==> src/rtl/ca3_defs.sv <==
// Shared definitions for the 8-bit accumulator CPU control unit:
// opcodes, ALU operations, controller states and instruction field positions.
package ca3_defs;

    localparam int unsigned OPC_W = 3;
    localparam int unsigned ALU_W = 2;

    localparam logic [2:0] OP_LDA = 3'b000;
    localparam logic [2:0] OP_STA = 3'b001;
    localparam logic [2:0] OP_ADD = 3'b010;
    localparam logic [2:0] OP_SUB = 3'b011;
    localparam logic [2:0] OP_AND = 3'b100;
    localparam logic [2:0] OP_NOT = 3'b101;
    localparam logic [2:0] OP_JMP = 3'b110;
    localparam logic [2:0] OP_JZ  = 3'b111;

    localparam logic [1:0] ALU_ADD = 2'b00;
    localparam logic [1:0] ALU_SUB = 2'b01;
    localparam logic [1:0] ALU_AND = 2'b10;
    localparam logic [1:0] ALU_NOT = 2'b11;

    typedef enum logic [1:0] {
        S_IF1 = 2'b00,
        S_IF2 = 2'b01,
        S_DEC = 2'b10,
        S_MEM = 2'b11
    } state_e;

    // IR = {byte0, byte1}; byte0 = {opcode, addr[12:8]}, byte1 = addr[7:0]
    localparam int unsigned IR_W        = 16;
    localparam int unsigned IR_OPC_MSB  = 15;
    localparam int unsigned IR_OPC_LSB  = 13;
    localparam int unsigned IR_ADDR_MSB = 12;
    localparam int unsigned IR_ADDR_LSB = 0;

endpackage

==> src/rtl/ca3_controller.sv <==
// Multicycle control unit for the accumulator CPU: fetch (two bytes), decode,
// optional memory access, with req/ack memory handshake.
module ca3_controller
    import ca3_defs::*;
#(
    parameter int unsigned OPC_W = 3,
    parameter int unsigned ALU_W = 2
) (
    input  logic             clk,
    input  logic             rst,
    input  logic [OPC_W-1:0] opcode,
    input  logic             acc_zero,
    input  logic             mem_ack,
    output logic             mem_rd,
    output logic             mem_wr,
    output logic             adr_sel,
    output logic             pc_src,
    output logic             pc_wr,
    output logic             ir_hi_wr,
    output logic             ir_lo_wr,
    output logic             acc_sel,
    output logic             acc_wr,
    output logic [ALU_W-1:0] alu_op
);

    state_e state_q, state_d;
    // Cleared asynchronously by reset and set on the first edge after release,
    // so outputs drop immediately on reset and start issuing on that edge.
    logic   run_q;

    always_ff @(posedge clk or negedge rst) begin
        if (!rst) begin
            state_q <= S_IF1;
            run_q   <= 1'b0;
        end else begin
            state_q <= state_d;
            run_q   <= 1'b1;
        end
    end

    always_comb begin
        state_d  = state_q;
        mem_rd   = 1'b0;
        mem_wr   = 1'b0;
        adr_sel  = 1'b0;
        pc_src   = 1'b0;
        pc_wr    = 1'b0;
        ir_hi_wr = 1'b0;
        ir_lo_wr = 1'b0;
        acc_sel  = 1'b0;
        acc_wr   = 1'b0;
        alu_op   = ALU_W'(ALU_ADD);

        unique case (state_q)
            S_IF1: begin
                mem_rd = 1'b1;
                if (mem_ack) begin
                    ir_hi_wr = 1'b1;
                    pc_wr    = 1'b1;
                    state_d  = S_IF2;
                end
            end
            S_IF2: begin
                mem_rd = 1'b1;
                if (mem_ack) begin
                    ir_lo_wr = 1'b1;
                    pc_wr    = 1'b1;
                    state_d  = S_DEC;
                end
            end
            S_DEC: begin
                state_d = S_IF1;
                case (opcode)
                    OP_NOT: begin
                        acc_wr = 1'b1;
                        alu_op = ALU_W'(ALU_NOT);
                    end
                    OP_JMP: begin
                        pc_wr  = 1'b1;
                        pc_src = 1'b1;
                    end
                    OP_JZ: begin
                        pc_wr  = acc_zero;
                        pc_src = acc_zero;
                    end
                    default: state_d = S_MEM;
                endcase
            end
            S_MEM: begin
                adr_sel = 1'b1;
                if (opcode == OP_STA) begin
                    mem_wr = 1'b1;
                end else begin
                    mem_rd  = 1'b1;
                    acc_wr  = mem_ack;
                    acc_sel = (opcode == OP_LDA);
                    case (opcode)
                        OP_SUB:  alu_op = ALU_W'(ALU_SUB);
                        OP_AND:  alu_op = ALU_W'(ALU_AND);
                        default: alu_op = ALU_W'(ALU_ADD);
                    endcase
                end
                if (mem_ack) begin
                    state_d = S_IF1;
                end
            end
            default: state_d = S_IF1;
        endcase

        if (!run_q) begin
            state_d  = S_IF1;
            mem_rd   = 1'b0;
            mem_wr   = 1'b0;
            adr_sel  = 1'b0;
            pc_src   = 1'b0;
            pc_wr    = 1'b0;
            ir_hi_wr = 1'b0;
            ir_lo_wr = 1'b0;
            acc_sel  = 1'b0;
            acc_wr   = 1'b0;
            alu_op   = '0;
        end
    end

endmodule
==> config.mk <==
export PLATFORM = ihp-sg13g2
export DESIGN_NAME = ca3_controller
export DESIGN_NICKNAME = d
export VERILOG_FILES = /design/src/rtl/ca3_defs.sv /design/src/rtl/ca3_controller.sv
export SDC_FILE = /design/constraint.sdc
export NUM_CORES = 1
export LEC_CHECK = 0
export BUFFER_PORTS_ARGS = -buffer_cell sg13g2_buf_2
export CORE_AREA = 30 30 93 96
export DETAILED_ROUTE_END_ITERATION = 12
export DIE_AREA = 0 0 123 126
export HOLD_SLACK_MARGIN = 0.06
export PLACE_DENSITY_LB_ADDON = 0.12
export SLEW_MARGIN = 5
export SYNTH_ARGS = -nofsm -noshare
export SYNTH_HDL_FRONTEND = slang
export SYNTH_SLANG_ARGS = --single-unit
==> constraint.sdc <==
create_clock -name clk -period 0.85 [get_ports clk]
set_input_delay 0.17 -clock clk [delete_from_list [all_inputs] [get_ports clk]]
set_output_delay 0.17 -clock clk [all_outputs]
set_load 0.03 [all_outputs]
# After elaboration in Yosys (flattened, before gate mapping)
# Cells that the tools add are included.
dict set report totals {
  regBits 3
  input_bits 7
  wordCells 55
}
dict set report classes {
  n_eq_ne 12
  n_mux 36
  n_reduce_logical 5
}
# operator count
set op_table {}
lappend op_table {{two-way mux 1 bit} 21}
lappend op_table {{two-way mux 2 bit} 8}
lappend op_table {{equality test 3 bit (second input constant)} 4}
lappend op_table {{!= test 3 bit (second input constant)} 3}
lappend op_table {{one-hot mux 1 bit (2 select lines)} 4}
lappend op_table {{one-hot mux 2 bit (2 select lines)} 2}
lappend op_table {{one-hot mux 2 bit (4 select lines)} 1}
lappend op_table {{equality test 2 bit (second input constant)} 2}
lappend op_table {{equality test 3 x 1 -> 1 bit (second input constant)} 1}
lappend op_table {{equality test 3 x 2 -> 1 bit (second input constant)} 1}
lappend op_table {{logical NOT 3 bit} 1}
lappend op_table {{AND reduction 3 bit} 1}
lappend op_table {{OR reduction 3 bit} 1}
lappend op_table {{equality test 2 x 1 -> 1 bit (second input constant)} 1}
lappend op_table {{logical NOT 2 bit} 1}
lappend op_table {{OR reduction 2 bit} 1}

# Logic depth before layout (Yosys ltp)
# Gate-level depths: netlist of the first run.
dict set report logic_depth {
  ltp_word 5
  ltp_mapped 4
}

# Least setup slack after synthesis of the first run
# Ideal clock, no wire load.
dict set report synth_timing {
  kind {reg2out}
  start {reg state_q[1]}
  end {out pc_wr}
  arrival_ns 0.889
  t_required_ns 0.680
  path_slack_ns -0.209
  path_stages_with_launch 4
  cell_sequence {dfrbpq_1 nand3_1 nor4_2 or2_1}
}
dict set report synth_via {
  elab_chain_cells 4
  elab_cells_between_ends 6
}
# item line_no
set synth_lines {}
lappend synth_lines {{start: declaration} ca3_controller.sv:26} ;# state_e state_q, state_d;
lappend synth_lines {{start signal: assignment} ca3_controller.sv:36} ;# state_q <= state_d;
lappend synth_lines {{equality test 2 x 1 -> 1 bit / logical NOT 2 bit (equally long branches)} ca3_controller.sv:54} ;# unique case (state_q)
lappend synth_lines {{OR reduction 2 bit (no line)} --}
lappend synth_lines {{one-hot mux 1 bit (2 select lines) *} ca3_controller.sv:54}
lappend synth_lines {{two-way mux 1 bit *} ca3_controller.sv:110} ;# if (!run_q) begin
lappend synth_lines {{end: declaration} ca3_controller.sv:18} ;# output logic pc_wr,
# Every way passes the cells marked *; elsewhere a longest branch is shown, timed or not.

# Final worst setup path of the first run
dict set report layout_timing {
  start {reg state_q[1]}
  end {out mem_wr}
}
dict set report layout_via {
  elab_chain_cells 3
}
# item line_no
set layout_lines {}
lappend layout_lines {{equality test 2 bit} ca3_controller.sv:54}
lappend layout_lines {{two-way mux 1 bit} ca3_controller.sv:54}
lappend layout_lines {{two-way mux 1 bit} ca3_controller.sv:110}
lappend layout_lines {{end: declaration} ca3_controller.sv:15} ;# output logic mem_wr,
# No other way between the ends.

==> results of run 1 <==
critical path, delay by kind of cell, from the launching register on:
family | cells | cell delay (ps)
simple gates | 2 | 200
flops | 1 | 200
buf+inv | 4 | 290
through the flow:
step | area (sq um) | setup WS, ps
after floorplan | 541 | -166
after global placement | 833 | -87.9
after detailed placement | 833 | -97.9
after CTS | 1080 | -162
after global routing | 1110 | -199
final | 1110 | -143
cell usage after synthesis:
library cell and instances:
a21oi_1 1, a22oi_1 1, and2_1 1, buf_2 1, dfrbpq_1 3, inv_1 5
nand2_1 2, nand2b_1 2, nand3_1 2, nand3b_1 1, nand4_1 1, nor2_1 4
nor2b_1 2, nor3_1 4, nor4_1 2, nor4_2 1, o21ai_1 3, or2_1 2
tiehi 1, xnor2_1 2
worst max path at each step:
stage | to | depth (start not counted) | slack [ps]
after global routing | mem_wr | 6 | -200
final | mem_wr | 6 | -140
after detailed placement | pc_wr | 5 | -100
after floorplan | pc_wr | 3 | -170
after global placement | pc_wr | 5 | -90
after CTS | acc_sel | 4 | -160
routing by layer:
layer,share of wire,routed length [um],global-route usage,vias up
Metal1,-,-,-,229
Metal2,0.56,1030,0.0388,156
Metal3,0.44,812,0.0293,0
Metal4,0,0,0,0
Metal5,0,0,0,-
cells in the final DEF (no fill, tap or decap), drive strengths merged:
cell,n
a21oi,1
a22oi,1
and2,1
buf,45
dfrbpq,3
inv,6
nand2,2
nand2b,2
nand3,2
nand3b,1
nand4,1
nor2,4
nor2b,2
nor3,4
nor4,3
o21ai,3
or2,2
tiehi,1
xnor2,2
sequential cells by signal, summed over array words and instances (netlist names):
| name | count |
|---|---|
| run_q | 1 |
| state_q | 2 |
repair_timing:
action,in CTS,in global routing
setup buffers,6,2
endpoints found under the setup margin,11,12
gates resized for setup,25,7
pin swaps,8,5
kinds of logic after synthesis:
| group | count (synthesis) | synth area share |
|---|---|---|
| and+or+nand+nor | 24 | 0.462 |
| other | 1 | 0.0147 |
| DFF | 3 | 0.297 |
| buffers and inverters | 6 | 0.0733 |
| xor gates and xnor gates | 2 | 0.0586 |
| AOI/OAI and AO/OA | 5 | 0.0952 |
cell type report:
class	instances	area [sq um]	area share
sequential	3	152	0.137
tie	1	7.26	0.00654
timing repair buffer	42	506	0.456
multi-input combinational	31	381	0.343
clock buffer	3	27.2	0.0245
inverter	5	30.8	0.0278
clock inverter	1	5.44	0.00490
report_power, final:
group / internal, mW / switching (mW) / total [mW]
registers: 0.207 / 0.0101 / 0.217
logic: 0.0957 / 0.0812 / 0.177
clock network: 0.0723 / 0.0453 / 0.118
total: 0.375 / 0.137 / 0.512
==> report_table.html, run 1 <==
<table>
<tr><th>Metric</th><th>Value</th></tr>
<tr><th colspan="2">Outcome</th></tr>
<tr><td>Run status</td><td>complete, but fails checks</td></tr>
<tr><td>Violations in the final reports</td><td>setup timing</td></tr>
<tr><th colspan="2">Synthesis</th></tr>
<tr><td>Area fraction of the dominant cell type after synthesis</td><td>0.297</td></tr>
<tr><td>Cells after Synth</td><td>41</td></tr>
<tr><td>Synth Register Bits</td><td>3</td></tr>
<tr><td>Post-synth net total</td><td>48</td></tr>
<tr><td>Yosys warning total</td><td>1</td></tr>
<tr><td>Library cell occupying the most area in the post-synthesis netlist</td><td>dfrbpq_1</td></tr>
<tr><td>Sequential area share after synthesis</td><td>0.297</td></tr>
<tr><td>Cell Area, Synth</td><td>about 500 sq um</td></tr>
<tr><td>Top cells by area, synth</td><td>dfrbpq_1 30%, nor3_1 7.3%, nor2_1 5.9%, xnor2_1 5.9%, inv_1 5.5%</td></tr>
<tr><td>Post-synthesis cell type count</td><td>20</td></tr>
<tr><td>Mean post-synth cell area</td><td>12.1 sq um</td></tr>
<tr><th colspan="2">Routing</th></tr>
<tr><td>DRC violations left</td><td>0</td></tr>
<tr><td>Iteration count of the initial detailed-routing pass</td><td>2</td></tr>
<tr><td>Number of DRC markers in iteration 0</td><td>8</td></tr>
<tr><td>Via density per instance</td><td>4.48</td></tr>
<tr><td>Post-DR wirelength/cell</td><td>21.5 um</td></tr>
<tr><td>Total vias in the final route</td><td>385</td></tr>
<tr><td>Antenna Nets Post-Route</td><td>0</td></tr>
<tr><td>Wire length reported by the detailed router</td><td>around 1.8 mm</td></tr>
<tr><th colspan="2">Clocking</th></tr>
<tr><td>Count of clock tree sinks</td><td>3</td></tr>
<tr><td>CTS clock-pin slew for the worst setup and hold paths</td><td>30 ps</td></tr>
<tr><td>Root buffer selected by CTS</td><td>buf_2</td></tr>
<tr><td>Clock buffer depth</td><td>2</td></tr>
<tr><td>Post-CTS Hold Fix Bufs</td><td>0</td></tr>
<tr><td>H-Tree Depth</td><td>1</td></tr>
<tr><td>Number of buffers created by CTS</td><td>3</td></tr>
<tr><td>Later-pin clock latency in the skew report</td><td>around 130 ps</td></tr>
<tr><td>CTS tree</td><td>built</td></tr>
<tr><th colspan="2">Finish</th></tr>
<tr><td>Final cell count without fillers</td><td>86</td></tr>
<tr><td>Antenna diode count</td><td>0</td></tr>
<tr><td>Net count reported at finish</td><td>94</td></tr>
<tr><td>Share of final-layout standard cells stronger than drive strength 1</td><td>0.581</td></tr>
<tr><td>Final cell utilization of the core</td><td>0.277</td></tr>
<tr><td>Layout fillers</td><td>between 200 and 300</td></tr>
<tr><td>Post-synthesis to final-layout area growth</td><td>124%</td></tr>
<tr><th colspan="2">Floorplanning</th></tr>
<tr><td>I/O pin total</td><td>18</td></tr>
<tr><td>CORE AREA</td><td>roughly 4000 sq um</td></tr>
<tr><td>Std cell rows</td><td>17</td></tr>
<tr><td>Initial cell density of the core</td><td>0.124</td></tr>
<tr><td>Chip Width</td><td>about 120 um</td></tr>
<tr><td>Number of well-tap cells placed</td><td>0</td></tr>
<tr><td>Y dimension of the die</td><td>about 130 um</td></tr>
<tr><td>Die Area</td><td>around 15000 sq um</td></tr>
<tr><th colspan="2">Timing</th></tr>
<tr><td>Max-fanout violation count</td><td>0</td></tr>
<tr><td>Total Negative Setup Slacks</td><td>-1160 ps</td></tr>
<tr><td>Highest Clock Rate</td><td>1.01 GHz</td></tr>
<tr><td>Worst setup margin</td><td>-143 ps</td></tr>
<tr><td>Transition time of the tightest slew-check pin</td><td>about 140 ps</td></tr>
<tr><td>Endpoints failing setup</td><td>11</td></tr>
<tr><td>Number of max-slew violations in the final report</td><td>0</td></tr>
<tr><td>Setup Skew</td><td>about 0.069 ps</td></tr>
<tr><td>Final hold violation count</td><td>0</td></tr>
<tr><td>Minimum hold slack</td><td>approximately 220 ps</td></tr>
<tr><td>Time the worst path needs with I/O delays and setup</td><td>993 ps</td></tr>
<tr><td>Slew Limit Headroom</td><td>0.945</td></tr>
<tr><td>RSZ-0062 raised after global routing</td><td>true</td></tr>
<tr><td>Share of the clock period used by the worst path after layout</td><td>1.17</td></tr>
<tr><th colspan="2">Pwr</th></tr>
<tr><td>P per Cell Area</td><td>approximately 460 nW/um^2</td></tr>
<tr><td>Leakage power</td><td>roughly 190 nW</td></tr>
<tr><td>Largest voltage drop on the vdd net</td><td>1.95 mV</td></tr>
<tr><td>Final total power</td><td>512 uW</td></tr>
<tr><th colspan="2">Critical path</th></tr>
<tr><td>Worst Setup Start Kind</td><td>flop</td></tr>
<tr><td>Slowest stage delay, CP</td><td>~200 ps</td></tr>
<tr><td>Worst path slowest cell</td><td>dfrbpq_2</td></tr>
<tr><td>Worst endpoint required time</td><td>680 ps</td></tr>
<tr><td>Cell depth of the worst flop-to-flop path</td><td>5</td></tr>
<tr><td>Kind of critical path</td><td>reg -&gt; out</td></tr>
<tr><td>CP Max Fanout</td><td>4</td></tr>
<tr><td>WP data arrival</td><td>approximately 820 ps</td></tr>
<tr><td>Critical path origin</td><td>state_q[1]</td></tr>
<tr><td>Register-to-register path setup slack</td><td>around 40 ps</td></tr>
<tr><td>Crit Reg-Reg Startpoint</td><td>state_q[1]</td></tr>
<tr><td>Nature of the critical path endpoint</td><td>output pin</td></tr>
<tr><td>Worst R2R End</td><td>state_q[0]</td></tr>
<tr><td>Ordered cell list for the critical path</td><td>buf_8 -&gt; nand3_1 -&gt; buf_1 -&gt; inv_2 -&gt; and2_2 -&gt; buf_8</td></tr>
<tr><td>Crit-path most repeated cell</td><td>buf_8</td></tr>
<tr><th colspan="2">Placed design</th></tr>
<tr><td>Instance count after placement with tap cells included</td><td>between 70 and 80</td></tr>
<tr><td>RD Place Congestion</td><td>0.516</td></tr>
<tr><td>Count of port buffers added during placement</td><td>17</td></tr>
<tr><td>Estimated wirelength of the detail-placed design</td><td>about 1.6 mm</td></tr>
<tr><th colspan="2">Hold path</th></tr>
<tr><td>Class of the tightest hold or removal check</td><td>in -&gt; async</td></tr>
<tr><th colspan="2">Global routing</th></tr>
<tr><td>Global routing usage summed across all routing layers</td><td>0.0168</td></tr>
<tr><td>Maximum number of pins on one net before global-route repair</td><td>6</td></tr>
<tr><td>First-pass GRT wire length</td><td>approximately 2.8 mm</td></tr>
<tr><td>Overall overflow remaining after global route</td><td>0</td></tr>
<tr><td>Via count of the first global-routing pass</td><td>~430</td></tr>
<tr><td>Initial antenna violation count</td><td>0</td></tr>
<tr><th colspan="2">Run</th></tr>
<tr><td>Number of maximum-capacitance constraint violations</td><td>0</td></tr>
</table>
(Power assumes the default switching activity.)
==> run 2, diff against run 1 <==
==> constraint.sdc (replaced) <==
create_clock -name clk -period 1.2 [get_ports clk]
set_input_delay 0.24 -clock clk [delete_from_list [all_inputs] [get_ports clk]]
set_output_delay 0.24 -clock clk [all_outputs]
set_load 0.03 [all_outputs]
==> report_table.html, run 2 (same netlist as run 1, synthesis figures left out) <==
<table>
<tr><th>Metric</th><th>Value</th></tr>
<tr><th colspan="2">Pwr</th></tr>
<tr><td>Power share of the combinational group</td><td>0.228 (was 0.345)</td></tr>
<tr><td>P_int</td><td>225 uW (was 375 uW)</td></tr>
<tr><td>Clock group share of total power</td><td>0.268 (was 0.230)</td></tr>
<tr><td>P per Cell Area</td><td>437 nW/um^2 (was 461 nW/um^2)</td></tr>
<tr><td>Net switching power figure</td><td>80.1 uW (was 137 uW)</td></tr>
<tr><td>Leakage power</td><td>205 nW (was 188 nW)</td></tr>
<tr><td>Net Sw Frac</td><td>0.262 (was 0.267)</td></tr>
<tr><td>Final total power</td><td>305 uW (was 512 uW)</td></tr>
<tr><td>Sequential power share</td><td>0.504 (was 0.425)</td></tr>
<tr><td>Largest voltage drop on the vdd net</td><td>0.678 mV (was 1.95 mV)</td></tr>
<tr><th colspan="2">Routing</th></tr>
<tr><td>Number of DRC markers in iteration 0</td><td>29 (was 8)</td></tr>
<tr><td>Total vias in the final route</td><td>319 (was 385)</td></tr>
<tr><td>DRC violations left</td><td>0 (unchanged)</td></tr>
<tr><td>Wire length reported by the detailed router</td><td>1.64 mm (was 1.85 mm)</td></tr>
<tr><td>Antenna Nets Post-Route</td><td>0 (unchanged)</td></tr>
<tr><td>Iteration count of the initial detailed-routing pass</td><td>3 (was 2)</td></tr>
<tr><td>Post-DR wirelength/cell</td><td>25.6 um (was 21.5 um)</td></tr>
<tr><td>Via density per instance</td><td>4.98 (was 4.48)</td></tr>
<tr><th colspan="2">Floorplanning</th></tr>
<tr><td>I/O pin total</td><td>18 (unchanged)</td></tr>
<tr><td>Number of well-tap cells placed</td><td>0 (unchanged)</td></tr>
<tr><td>CORE AREA</td><td>4010 sq um (unchanged)</td></tr>
<tr><td>Chip Width</td><td>123 um (unchanged)</td></tr>
<tr><td>Std cell rows</td><td>17 (unchanged)</td></tr>
<tr><td>Die Area</td><td>15500 sq um (unchanged)</td></tr>
<tr><td>Initial cell density of the core</td><td>0.124 (unchanged)</td></tr>
<tr><td>Y dimension of the die</td><td>126 um (unchanged)</td></tr>
<tr><th colspan="2">Clocking</th></tr>
<tr><td>Number of buffers created by CTS</td><td>3 (unchanged)</td></tr>
<tr><td>CTS tree</td><td>built (unchanged)</td></tr>
<tr><td>CTS clock-pin slew for the worst setup and hold paths</td><td>30 ps (about the same)</td></tr>
<tr><td>Count of clock tree sinks</td><td>3 (unchanged)</td></tr>
<tr><td>Later-pin clock latency in the skew report</td><td>130 ps (about the same)</td></tr>
<tr><td>Root buffer selected by CTS</td><td>buf_2 (unchanged)</td></tr>
<tr><td>Clock buffer depth</td><td>2 (unchanged)</td></tr>
<tr><td>H-Tree Depth</td><td>1 (unchanged)</td></tr>
<tr><th colspan="2">Finish</th></tr>
<tr><td>Final cell count without fillers</td><td>64 (was 86)</td></tr>
<tr><td>Antenna diode count</td><td>0 (unchanged)</td></tr>
<tr><td>Net count reported at finish</td><td>72 (was 94)</td></tr>
<tr><td>Top flop regs</td><td>state_q: 2 flops, run_q: 1 flops (unchanged)</td></tr>
<tr><td>Post-synthesis to final-layout area growth</td><td>41.0% (was 124%)</td></tr>
<tr><td>Top library cells by usage in the layout, fill and taps aside</td><td>21 x buf_2, 6 x inv_1, 4 x nor2_1, 4 x nor3_1, 3 x o21ai_1 (was 20 x buf_2, 14 x buf_1, 10 x buf_8, 4 x inv_1, 4 x nor3_2)</td></tr>
<tr><td>Max FFs per register</td><td>2 (unchanged)</td></tr>
<tr><td>Most common cell after layout, fill and taps aside</td><td>buf_2 (unchanged)</td></tr>
<tr><td>Largest register by flop count</td><td>state_q (unchanged)</td></tr>
<tr><td>Share of final-layout standard cells stronger than drive strength 1</td><td>0.359 (was 0.581)</td></tr>
<tr><td>Non-Filler Cell Area, Final</td><td>699 sq um (was 1110 sq um)</td></tr>
<tr><td>Final cell utilization of the core</td><td>0.174 (was 0.277)</td></tr>
<tr><th colspan="2">Placed design</th></tr>
<tr><td>Instance count after placement with tap cells included</td><td>59 (was 76)</td></tr>
<tr><td>Placement Cell Area</td><td>655 sq um (was 833 sq um)</td></tr>
<tr><td>RD Place Congestion</td><td>0.486 (was 0.516)</td></tr>
<tr><td>Count of port buffers added during placement</td><td>17 (unchanged)</td></tr>
<tr><td>Estimated wirelength of the detail-placed design</td><td>1.43 mm (was 1.59 mm)</td></tr>
<tr><td>Worst slack after detailed placement</td><td>119 ps (was -97.9 ps)</td></tr>
<tr><th colspan="2">Timing</th></tr>
<tr><td>Time the worst path needs with I/O delays and setup</td><td>approximately 1100 ps</td></tr>
<tr><td>Worst setup margin</td><td>92.7 ps (was -143 ps)</td></tr>
<tr><td>Max-fanout violation count</td><td>0 (unchanged)</td></tr>
<tr><td>Final hold violation count</td><td>0 (unchanged)</td></tr>
<tr><td>Slew Limit Headroom</td><td>0.930 (was 0.945)</td></tr>
<tr><td>Share of the clock period used by the worst path after layout</td><td>0.923</td></tr>
<tr><td>Setup Skew</td><td>2.47 ps (was 0.0690 ps)</td></tr>
<tr><td>Number of max-slew violations in the final report</td><td>0 (unchanged)</td></tr>
<tr><td>RSZ-0062 raised after global routing</td><td>true (unchanged)</td></tr>
<tr><td>Endpoints failing setup</td><td>0 (was 11)</td></tr>
<tr><td>Highest Clock Rate</td><td>roughly 0.9 GHz</td></tr>
<tr><td>Transition time of the tightest slew-check pin</td><td>177 ps (was 137 ps)</td></tr>
<tr><th colspan="2">Critical path</th></tr>
<tr><td>Ordered cell list for the critical path</td><td>buf_1 -&gt; nand2_1 -&gt; o21ai_1 -&gt; buf_2 (was buf_8 -&gt; nand3_1 -&gt; buf_1 -&gt; inv_2 -&gt; and2_2 -&gt; buf_8)</td></tr>
<tr><td>Worst path slowest cell</td><td>dfrbpq_1 (was dfrbpq_2)</td></tr>
<tr><td>Kind of critical path</td><td>reg -&gt; out (unchanged)</td></tr>
<tr><td>Worst Setup Start Kind</td><td>flop (unchanged)</td></tr>
<tr><td>Nature of the critical path endpoint</td><td>output pin (unchanged)</td></tr>
<tr><td>WP data arrival</td><td>870 ps (was 820 ps)</td></tr>
<tr><td>CP Max Fanout</td><td>5 (was 4)</td></tr>
<tr><td>Slowest stage delay, CP</td><td>230 ps (was 200 ps)</td></tr>
<tr><td>Worst endpoint required time</td><td>960 ps (was 680 ps)</td></tr>
<tr><th colspan="2">Global routing</th></tr>
<tr><td>Initial antenna violation count</td><td>0 (unchanged)</td></tr>
<tr><td>Via count of the first global-routing pass</td><td>343 (was 431)</td></tr>
<tr><td>First-pass GRT wire length</td><td>2.46 mm (was 2.76 mm)</td></tr>
<tr><td>Maximum number of pins on one net before global-route repair</td><td>8 (was 6)</td></tr>
<tr><td>Overall overflow remaining after global route</td><td>0 (unchanged)</td></tr>
<tr><td>Global routing usage summed across all routing layers</td><td>0.0152 (was 0.0168)</td></tr>
<tr><th colspan="2">Run</th></tr>
<tr><td>Number of maximum-capacitance constraint violations</td><td>0 (unchanged)</td></tr>
<tr><th colspan="2">Hold path</th></tr>
<tr><td>Class of the tightest hold or removal check</td><td>in -&gt; async (unchanged)</td></tr>
<tr><th colspan="2">Outcome</th></tr>
<tr><td>Run status</td><td>finished, final reports clean (was complete, but fails checks)</td></tr>
</table>
[run 2: final timing paths]
| path | from | to | slack (ps) | cells after the start |
|---|---|---|---|---|
| max | run_q | mem_rd | 90 | 4 |
| min | rst | state_q[1] | 290 | 1 |
| max reg2reg | run_q | state_q[0] | 430 | 4 |
| min reg2reg | state_q[1] | state_q[1] | 360 | 2 |
| max in group asynchronous | rst | run_q | 890 | 1 |
| min in group clk | mem_ack | state_q[1] | 340 | 3 |
[run 2: metal layers]
layer / global-route usage / vias to the layer above / routed length (um)
Metal1: - / 184 / -
Metal2: 0.0418 / 133 / 935
Metal3: 0.0216 / 2 / 700
Metal4: 0 / 0 / 5
Metal5: 0 / - / 0
[run 2: per-stage QoR]
stage          hold WS [ps]  setup TNS [ps]
2_1_floorplan           334               0
3_3_place_gp            372               0
3_5_place_dp            371               0
4_1_cts                 288               0
5_1_grt                 280           -2.45
6_report                287               0
[run 2: cell type report]
type | count | area, sq um
Fill cell | 315 | 3310
Timing Repair Buffer | 20 | 178
Sequential cell | 3 | 149
Multi-Input combinational cell | 31 | 305
Tie cell | 1 | 7.26
Inverter | 5 | 27.2
Clock buffer | 3 | 27.2
Clock inverter | 1 | 5.44
[run 2: power groups by stage]
stage,logic [mW],clock network (mW),registers [mW]
2_1_floorplan,0.0451,0,0.149
3_3_place_gp,0.0719,0,0.155
3_5_place_dp,0.0701,0,0.154
4_1_cts,0.0703,0.0832,0.153
5_1_grt,0.0781,0.0921,0.155
6_report,0.0696,0.0817,0.154
[run 2: timing repair]
action,CTS,global route
setup buffers,0,1
setup endpoints to repair,0,2
hold buffers,0,0
gates resized for setup,0,2
[run 2: worst max-delay path, delay by kind of cell (launching register included)]
family                 cells  cell delay, ps
AO/OA/AOI/OAI              1             120
AND/OR/NAND/NOR            1             120
buffers and inverters      2             260
flip-flops                 1             230
==> run 3, diff against run 2 <==
--- a/config.mk
+++ b/config.mk
@@ -5,10 +5,12 @@
 export SDC_FILE = /design/constraint.sdc
 export NUM_CORES = 1
 export LEC_CHECK = 0
-export BUFFER_PORTS_ARGS = -buffer_cell sg13g2_buf_2
+export CELL_PAD_IN_SITES_DETAIL_PLACEMENT = 0
+export CELL_PAD_IN_SITES_GLOBAL_PLACEMENT = 1
 export CORE_AREA = 30 30 93 96
 export DETAILED_ROUTE_END_ITERATION = 12
 export DIE_AREA = 0 0 123 126
+export DONT_BUFFER_PORTS = 1
 export HOLD_SLACK_MARGIN = 0.06
 export PLACE_DENSITY_LB_ADDON = 0.12
 export SLEW_MARGIN = 5
==> report_table.html, run 3 (same netlist as run 1, synthesis figures left out) <==
<table>
<tr><th>Metric</th><th>Value</th></tr>
<tr><th colspan="2">Outcome</th></tr>
<tr><td>Run status</td><td>finished, final reports clean (unchanged)</td></tr>
<tr><th colspan="2">Floorplanning</th></tr>
<tr><td>I/O pin total</td><td>18 (unchanged)</td></tr>
<tr><td>Die Area</td><td>15500 sq um (unchanged)</td></tr>
<tr><td>Initial cell density of the core</td><td>0.124 (unchanged)</td></tr>
<tr><td>Number of well-tap cells placed</td><td>0 (unchanged)</td></tr>
<tr><td>Chip Width</td><td>123 um (unchanged)</td></tr>
<tr><td>Y dimension of the die</td><td>126 um (unchanged)</td></tr>
<tr><td>Std cell rows</td><td>17 (unchanged)</td></tr>
<tr><td>CORE AREA</td><td>4010 sq um (unchanged)</td></tr>
<tr><th colspan="2">Critical path</th></tr>
<tr><td>Register-to-register path setup slack</td><td>430 ps (about the same)</td></tr>
<tr><td>Worst Setup Start Kind</td><td>flop (unchanged)</td></tr>
<tr><td>CP Max Fanout</td><td>7 (was 5)</td></tr>
<tr><td>Worst endpoint required time</td><td>960 ps (about the same)</td></tr>
<tr><td>Kind of critical path</td><td>reg -&gt; out (unchanged)</td></tr>
<tr><td>Total buffers and inverters traversed by the critical path</td><td>0 (was 2)</td></tr>
<tr><td>Nature of the critical path endpoint</td><td>output pin (unchanged)</td></tr>
<tr><td>Cell depth of the worst flop-to-flop path</td><td>4 (unchanged)</td></tr>
<tr><td>Ordered cell list for the critical path</td><td>nand3_1 -&gt; nor4_2 -&gt; or2_2 (was buf_1 -&gt; nand2_1 -&gt; o21ai_1 -&gt; buf_2)</td></tr>
<tr><td>Worst R2R End</td><td>state_q[0] (unchanged)</td></tr>
<tr><td>Cell family contributing the most delay on the critical path</td><td>simple AND/OR/NAND/NOR gates (was buffers and inverters)</td></tr>
<tr><td>Crit Reg-Reg Startpoint</td><td>state_q[0] (was run_q)</td></tr>
<tr><td>Critical path origin</td><td>state_q[1] (was run_q)</td></tr>
<tr><td>WP data arrival</td><td>890 ps (was 870 ps)</td></tr>
<tr><td>Worst path slowest cell</td><td>dfrbpq_1 (unchanged)</td></tr>
<tr><td>Slowest stage delay, CP</td><td>270 ps (was 230 ps)</td></tr>
<tr><th colspan="2">Clocking</th></tr>
<tr><td>Number of gates given a new drive strength after cts</td><td>0 (unchanged)</td></tr>
<tr><td>H-Tree Depth</td><td>1 (unchanged)</td></tr>
<tr><td>CTS tree</td><td>built (unchanged)</td></tr>
<tr><td>CTS clock-pin slew for the worst setup and hold paths</td><td>30 ps (about the same)</td></tr>
<tr><td>Count of clock tree sinks</td><td>3 (unchanged)</td></tr>
<tr><td>Clock buffer depth</td><td>2 (unchanged)</td></tr>
<tr><td>Setup Fix Bufs, Post-CTS</td><td>0 (unchanged)</td></tr>
<tr><td>Post-CTS Hold Fix Bufs</td><td>0 (unchanged)</td></tr>
<tr><td>Number of buffers created by CTS</td><td>3 (unchanged)</td></tr>
<tr><td>Later-pin clock latency in the skew report</td><td>130 ps (about the same)</td></tr>
<tr><td>Root buffer selected by CTS</td><td>buf_2 (unchanged)</td></tr>
<tr><th colspan="2">Finish</th></tr>
<tr><td>Max FFs per register</td><td>2 (unchanged)</td></tr>
<tr><td>Top library cells by usage in the layout, fill and taps aside</td><td>7 x buf_1, 6 x inv_1, 6 x buf_2, 4 x nor2_1, 4 x nor3_1 (was 21 x buf_2, 6 x inv_1, 4 x nor2_1, 4 x nor3_1, 3 x o21ai_1)</td></tr>
<tr><td>Area of all sequential standard cells</td><td>147 sq um (was 149 sq um)</td></tr>
<tr><td>Layout fillers</td><td>324 (was 315)</td></tr>
<tr><td>Top flop regs</td><td>state_q: 2 flops, run_q: 1 flops (unchanged)</td></tr>
<tr><td>Post-synthesis to final-layout area growth</td><td>20.9% (was 41.0%)</td></tr>
<tr><td>Antenna diode count</td><td>0 (unchanged)</td></tr>
<tr><td>Share of final-layout standard cells stronger than drive strength 1</td><td>0.148 (was 0.359)</td></tr>
<tr><td>Multi-input logic area</td><td>307 sq um (was 305 sq um)</td></tr>
<tr><td>Most common cell after layout, fill and taps aside</td><td>buf_1 (was buf_2)</td></tr>
<tr><td>Net count reported at finish</td><td>62 (was 72)</td></tr>
<tr><td>Largest register by flop count</td><td>state_q (unchanged)</td></tr>
<tr><th colspan="2">Routing</th></tr>
<tr><td>Via density per instance</td><td>5.30 (was 4.98)</td></tr>
<tr><td>Number of DRC markers in iteration 0</td><td>9 (was 29)</td></tr>
<tr><td>DRC violations left</td><td>0 (unchanged)</td></tr>
<tr><td>Wire length reported by the detailed router</td><td>1.69 mm (was 1.64 mm)</td></tr>
<tr><td>Iteration count of the initial detailed-routing pass</td><td>2 (was 3)</td></tr>
<tr><td>Post-DR wirelength/cell</td><td>31.3 um (was 25.6 um)</td></tr>
<tr><td>Antenna Nets Post-Route</td><td>0 (unchanged)</td></tr>
<tr><td>Total vias in the final route</td><td>286 (was 319)</td></tr>
<tr><th colspan="2">Timing</th></tr>
<tr><td>Highest Clock Rate</td><td>0.883 GHz (was 0.903 GHz)</td></tr>
<tr><td>Slew Limit Headroom</td><td>0.922 (was 0.930)</td></tr>
<tr><td>RSZ-0062 raised after global routing</td><td>false (was true)</td></tr>
<tr><td>Time the worst path needs with I/O delays and setup</td><td>1130 ps (was 1110 ps)</td></tr>
<tr><td>Final hold violation count</td><td>0 (unchanged)</td></tr>
<tr><td>Share of the clock period used by the worst path after layout</td><td>0.943 (was 0.923)</td></tr>
<tr><td>Number of max-slew violations in the final report</td><td>0 (unchanged)</td></tr>
<tr><td>Setup Skew</td><td>1.48 ps (was 2.47 ps)</td></tr>
<tr><td>Endpoints failing setup</td><td>0 (unchanged)</td></tr>
<tr><td>Max-fanout violation count</td><td>0 (unchanged)</td></tr>
<tr><td>Total Negative Setup Slacks</td><td>0 ps (unchanged)</td></tr>
<tr><td>Transition time of the tightest slew-check pin</td><td>196 ps (was 177 ps)</td></tr>
<tr><td>Worst setup margin</td><td>67.9 ps (was 92.7 ps)</td></tr>
<tr><th colspan="2">Global routing</th></tr>
<tr><td>Via count of the first global-routing pass</td><td>303 (was 343)</td></tr>
<tr><td>Global routing usage summed across all routing layers</td><td>0.0156 (was 0.0152)</td></tr>
<tr><td>Overall overflow remaining after global route</td><td>0 (unchanged)</td></tr>
<tr><td>Maximum number of pins on one net before global-route repair</td><td>8 (unchanged)</td></tr>
<tr><td>Initial antenna violation count</td><td>0 (unchanged)</td></tr>
<tr><td>First-pass GRT wire length</td><td>2.44 mm (was 2.46 mm)</td></tr>
<tr><th colspan="2">Pwr</th></tr>
<tr><td>Leakage power</td><td>209 nW (was 205 nW)</td></tr>
<tr><td>P per Cell Area</td><td>482 nW/um^2 (was 437 nW/um^2)</td></tr>
<tr><td>Largest voltage drop on the vdd net</td><td>0.703 mV (was 0.678 mV)</td></tr>
<tr><th colspan="2">Run</th></tr>
<tr><td>Number of maximum-capacitance constraint violations</td><td>0 (unchanged)</td></tr>
<tr><th colspan="2">Placed design</th></tr>
<tr><td>RD Place Congestion</td><td>0.486 (about the same)</td></tr>
<tr><td>Worst slack after detailed placement</td><td>180 ps (was 119 ps)</td></tr>
<tr><td>Estimated wirelength of the detail-placed design</td><td>1.47 mm (was 1.43 mm)</td></tr>
<tr><td>Count of port buffers added during placement</td><td>0 (was 17)</td></tr>
<tr><th colspan="2">Hold path</th></tr>
<tr><td>Class of the tightest hold or removal check</td><td>in -&gt; async (unchanged)</td></tr>
</table>
==> run 3: cell types whose count changed in the layout (fill, tap and decap cells not counted), sizes merged <==
| cell | previous run | this run |
|---|---|---|
| buf | 23 | 13 |
==> run 3: how the worst max path moves through the flow <==
| stage | to | depth (start not counted) |
|---|---|---|
| floorplan | pc_wr | 3 |
| global placement | acc_wr | 5 |
| detailed placement | acc_wr | 5 |
| CTS | acc_wr | 5 |
| global route | mem_rd | 3 |
| finish | pc_wr | 3 |
==> run 3: through the flow <==
stage | hold slack [ps] | utilization | instances | instance area (sq um) | power [mW]
after floorplan | 334 | - | 41 | 495 | 0.194
after global placement | 339 | 0.139 | 50 | 559 | 0.210
after detailed placement | 340 | 0.139 | 50 | 559 | 0.209
after CTS | 199 | 0.148 | 54 | 591 | 0.292
after global routing | 191 | 0.149 | 54 | 599 | 0.305
final | 200 | 0.149 | 54 | 599 | 0.288
==> run 3: final cells by class <==
class | count | share of cell area
multi-input cells | 31 | 0.512
flip-flops and latches | 3 | 0.245
repair buffers | 10 | 0.130
clock buffers | 3 | 0.0455
inverters | 5 | 0.0455
tie cells | 1 | 0.0121
clock inverters | 1 | 0.00909
==> run 3: routing by layer <==
metal / global-route usage / wire, um / up-vias
Metal1: - / - / 167
Metal2: 0.0469 / 1050 / 117
Metal4: 0 / 2 / 0
Metal5: 0 / 0 / -
Metal3: 0.0191 / 635 / 2
==> run 3: power breakdown <==
part | internal, mW | switching (mW)
clock network | 0.0511 | 0.0301
registers | 0.144 | 0.0108
logic | 0.0199 | 0.0318
total | 0.215 | 0.0727
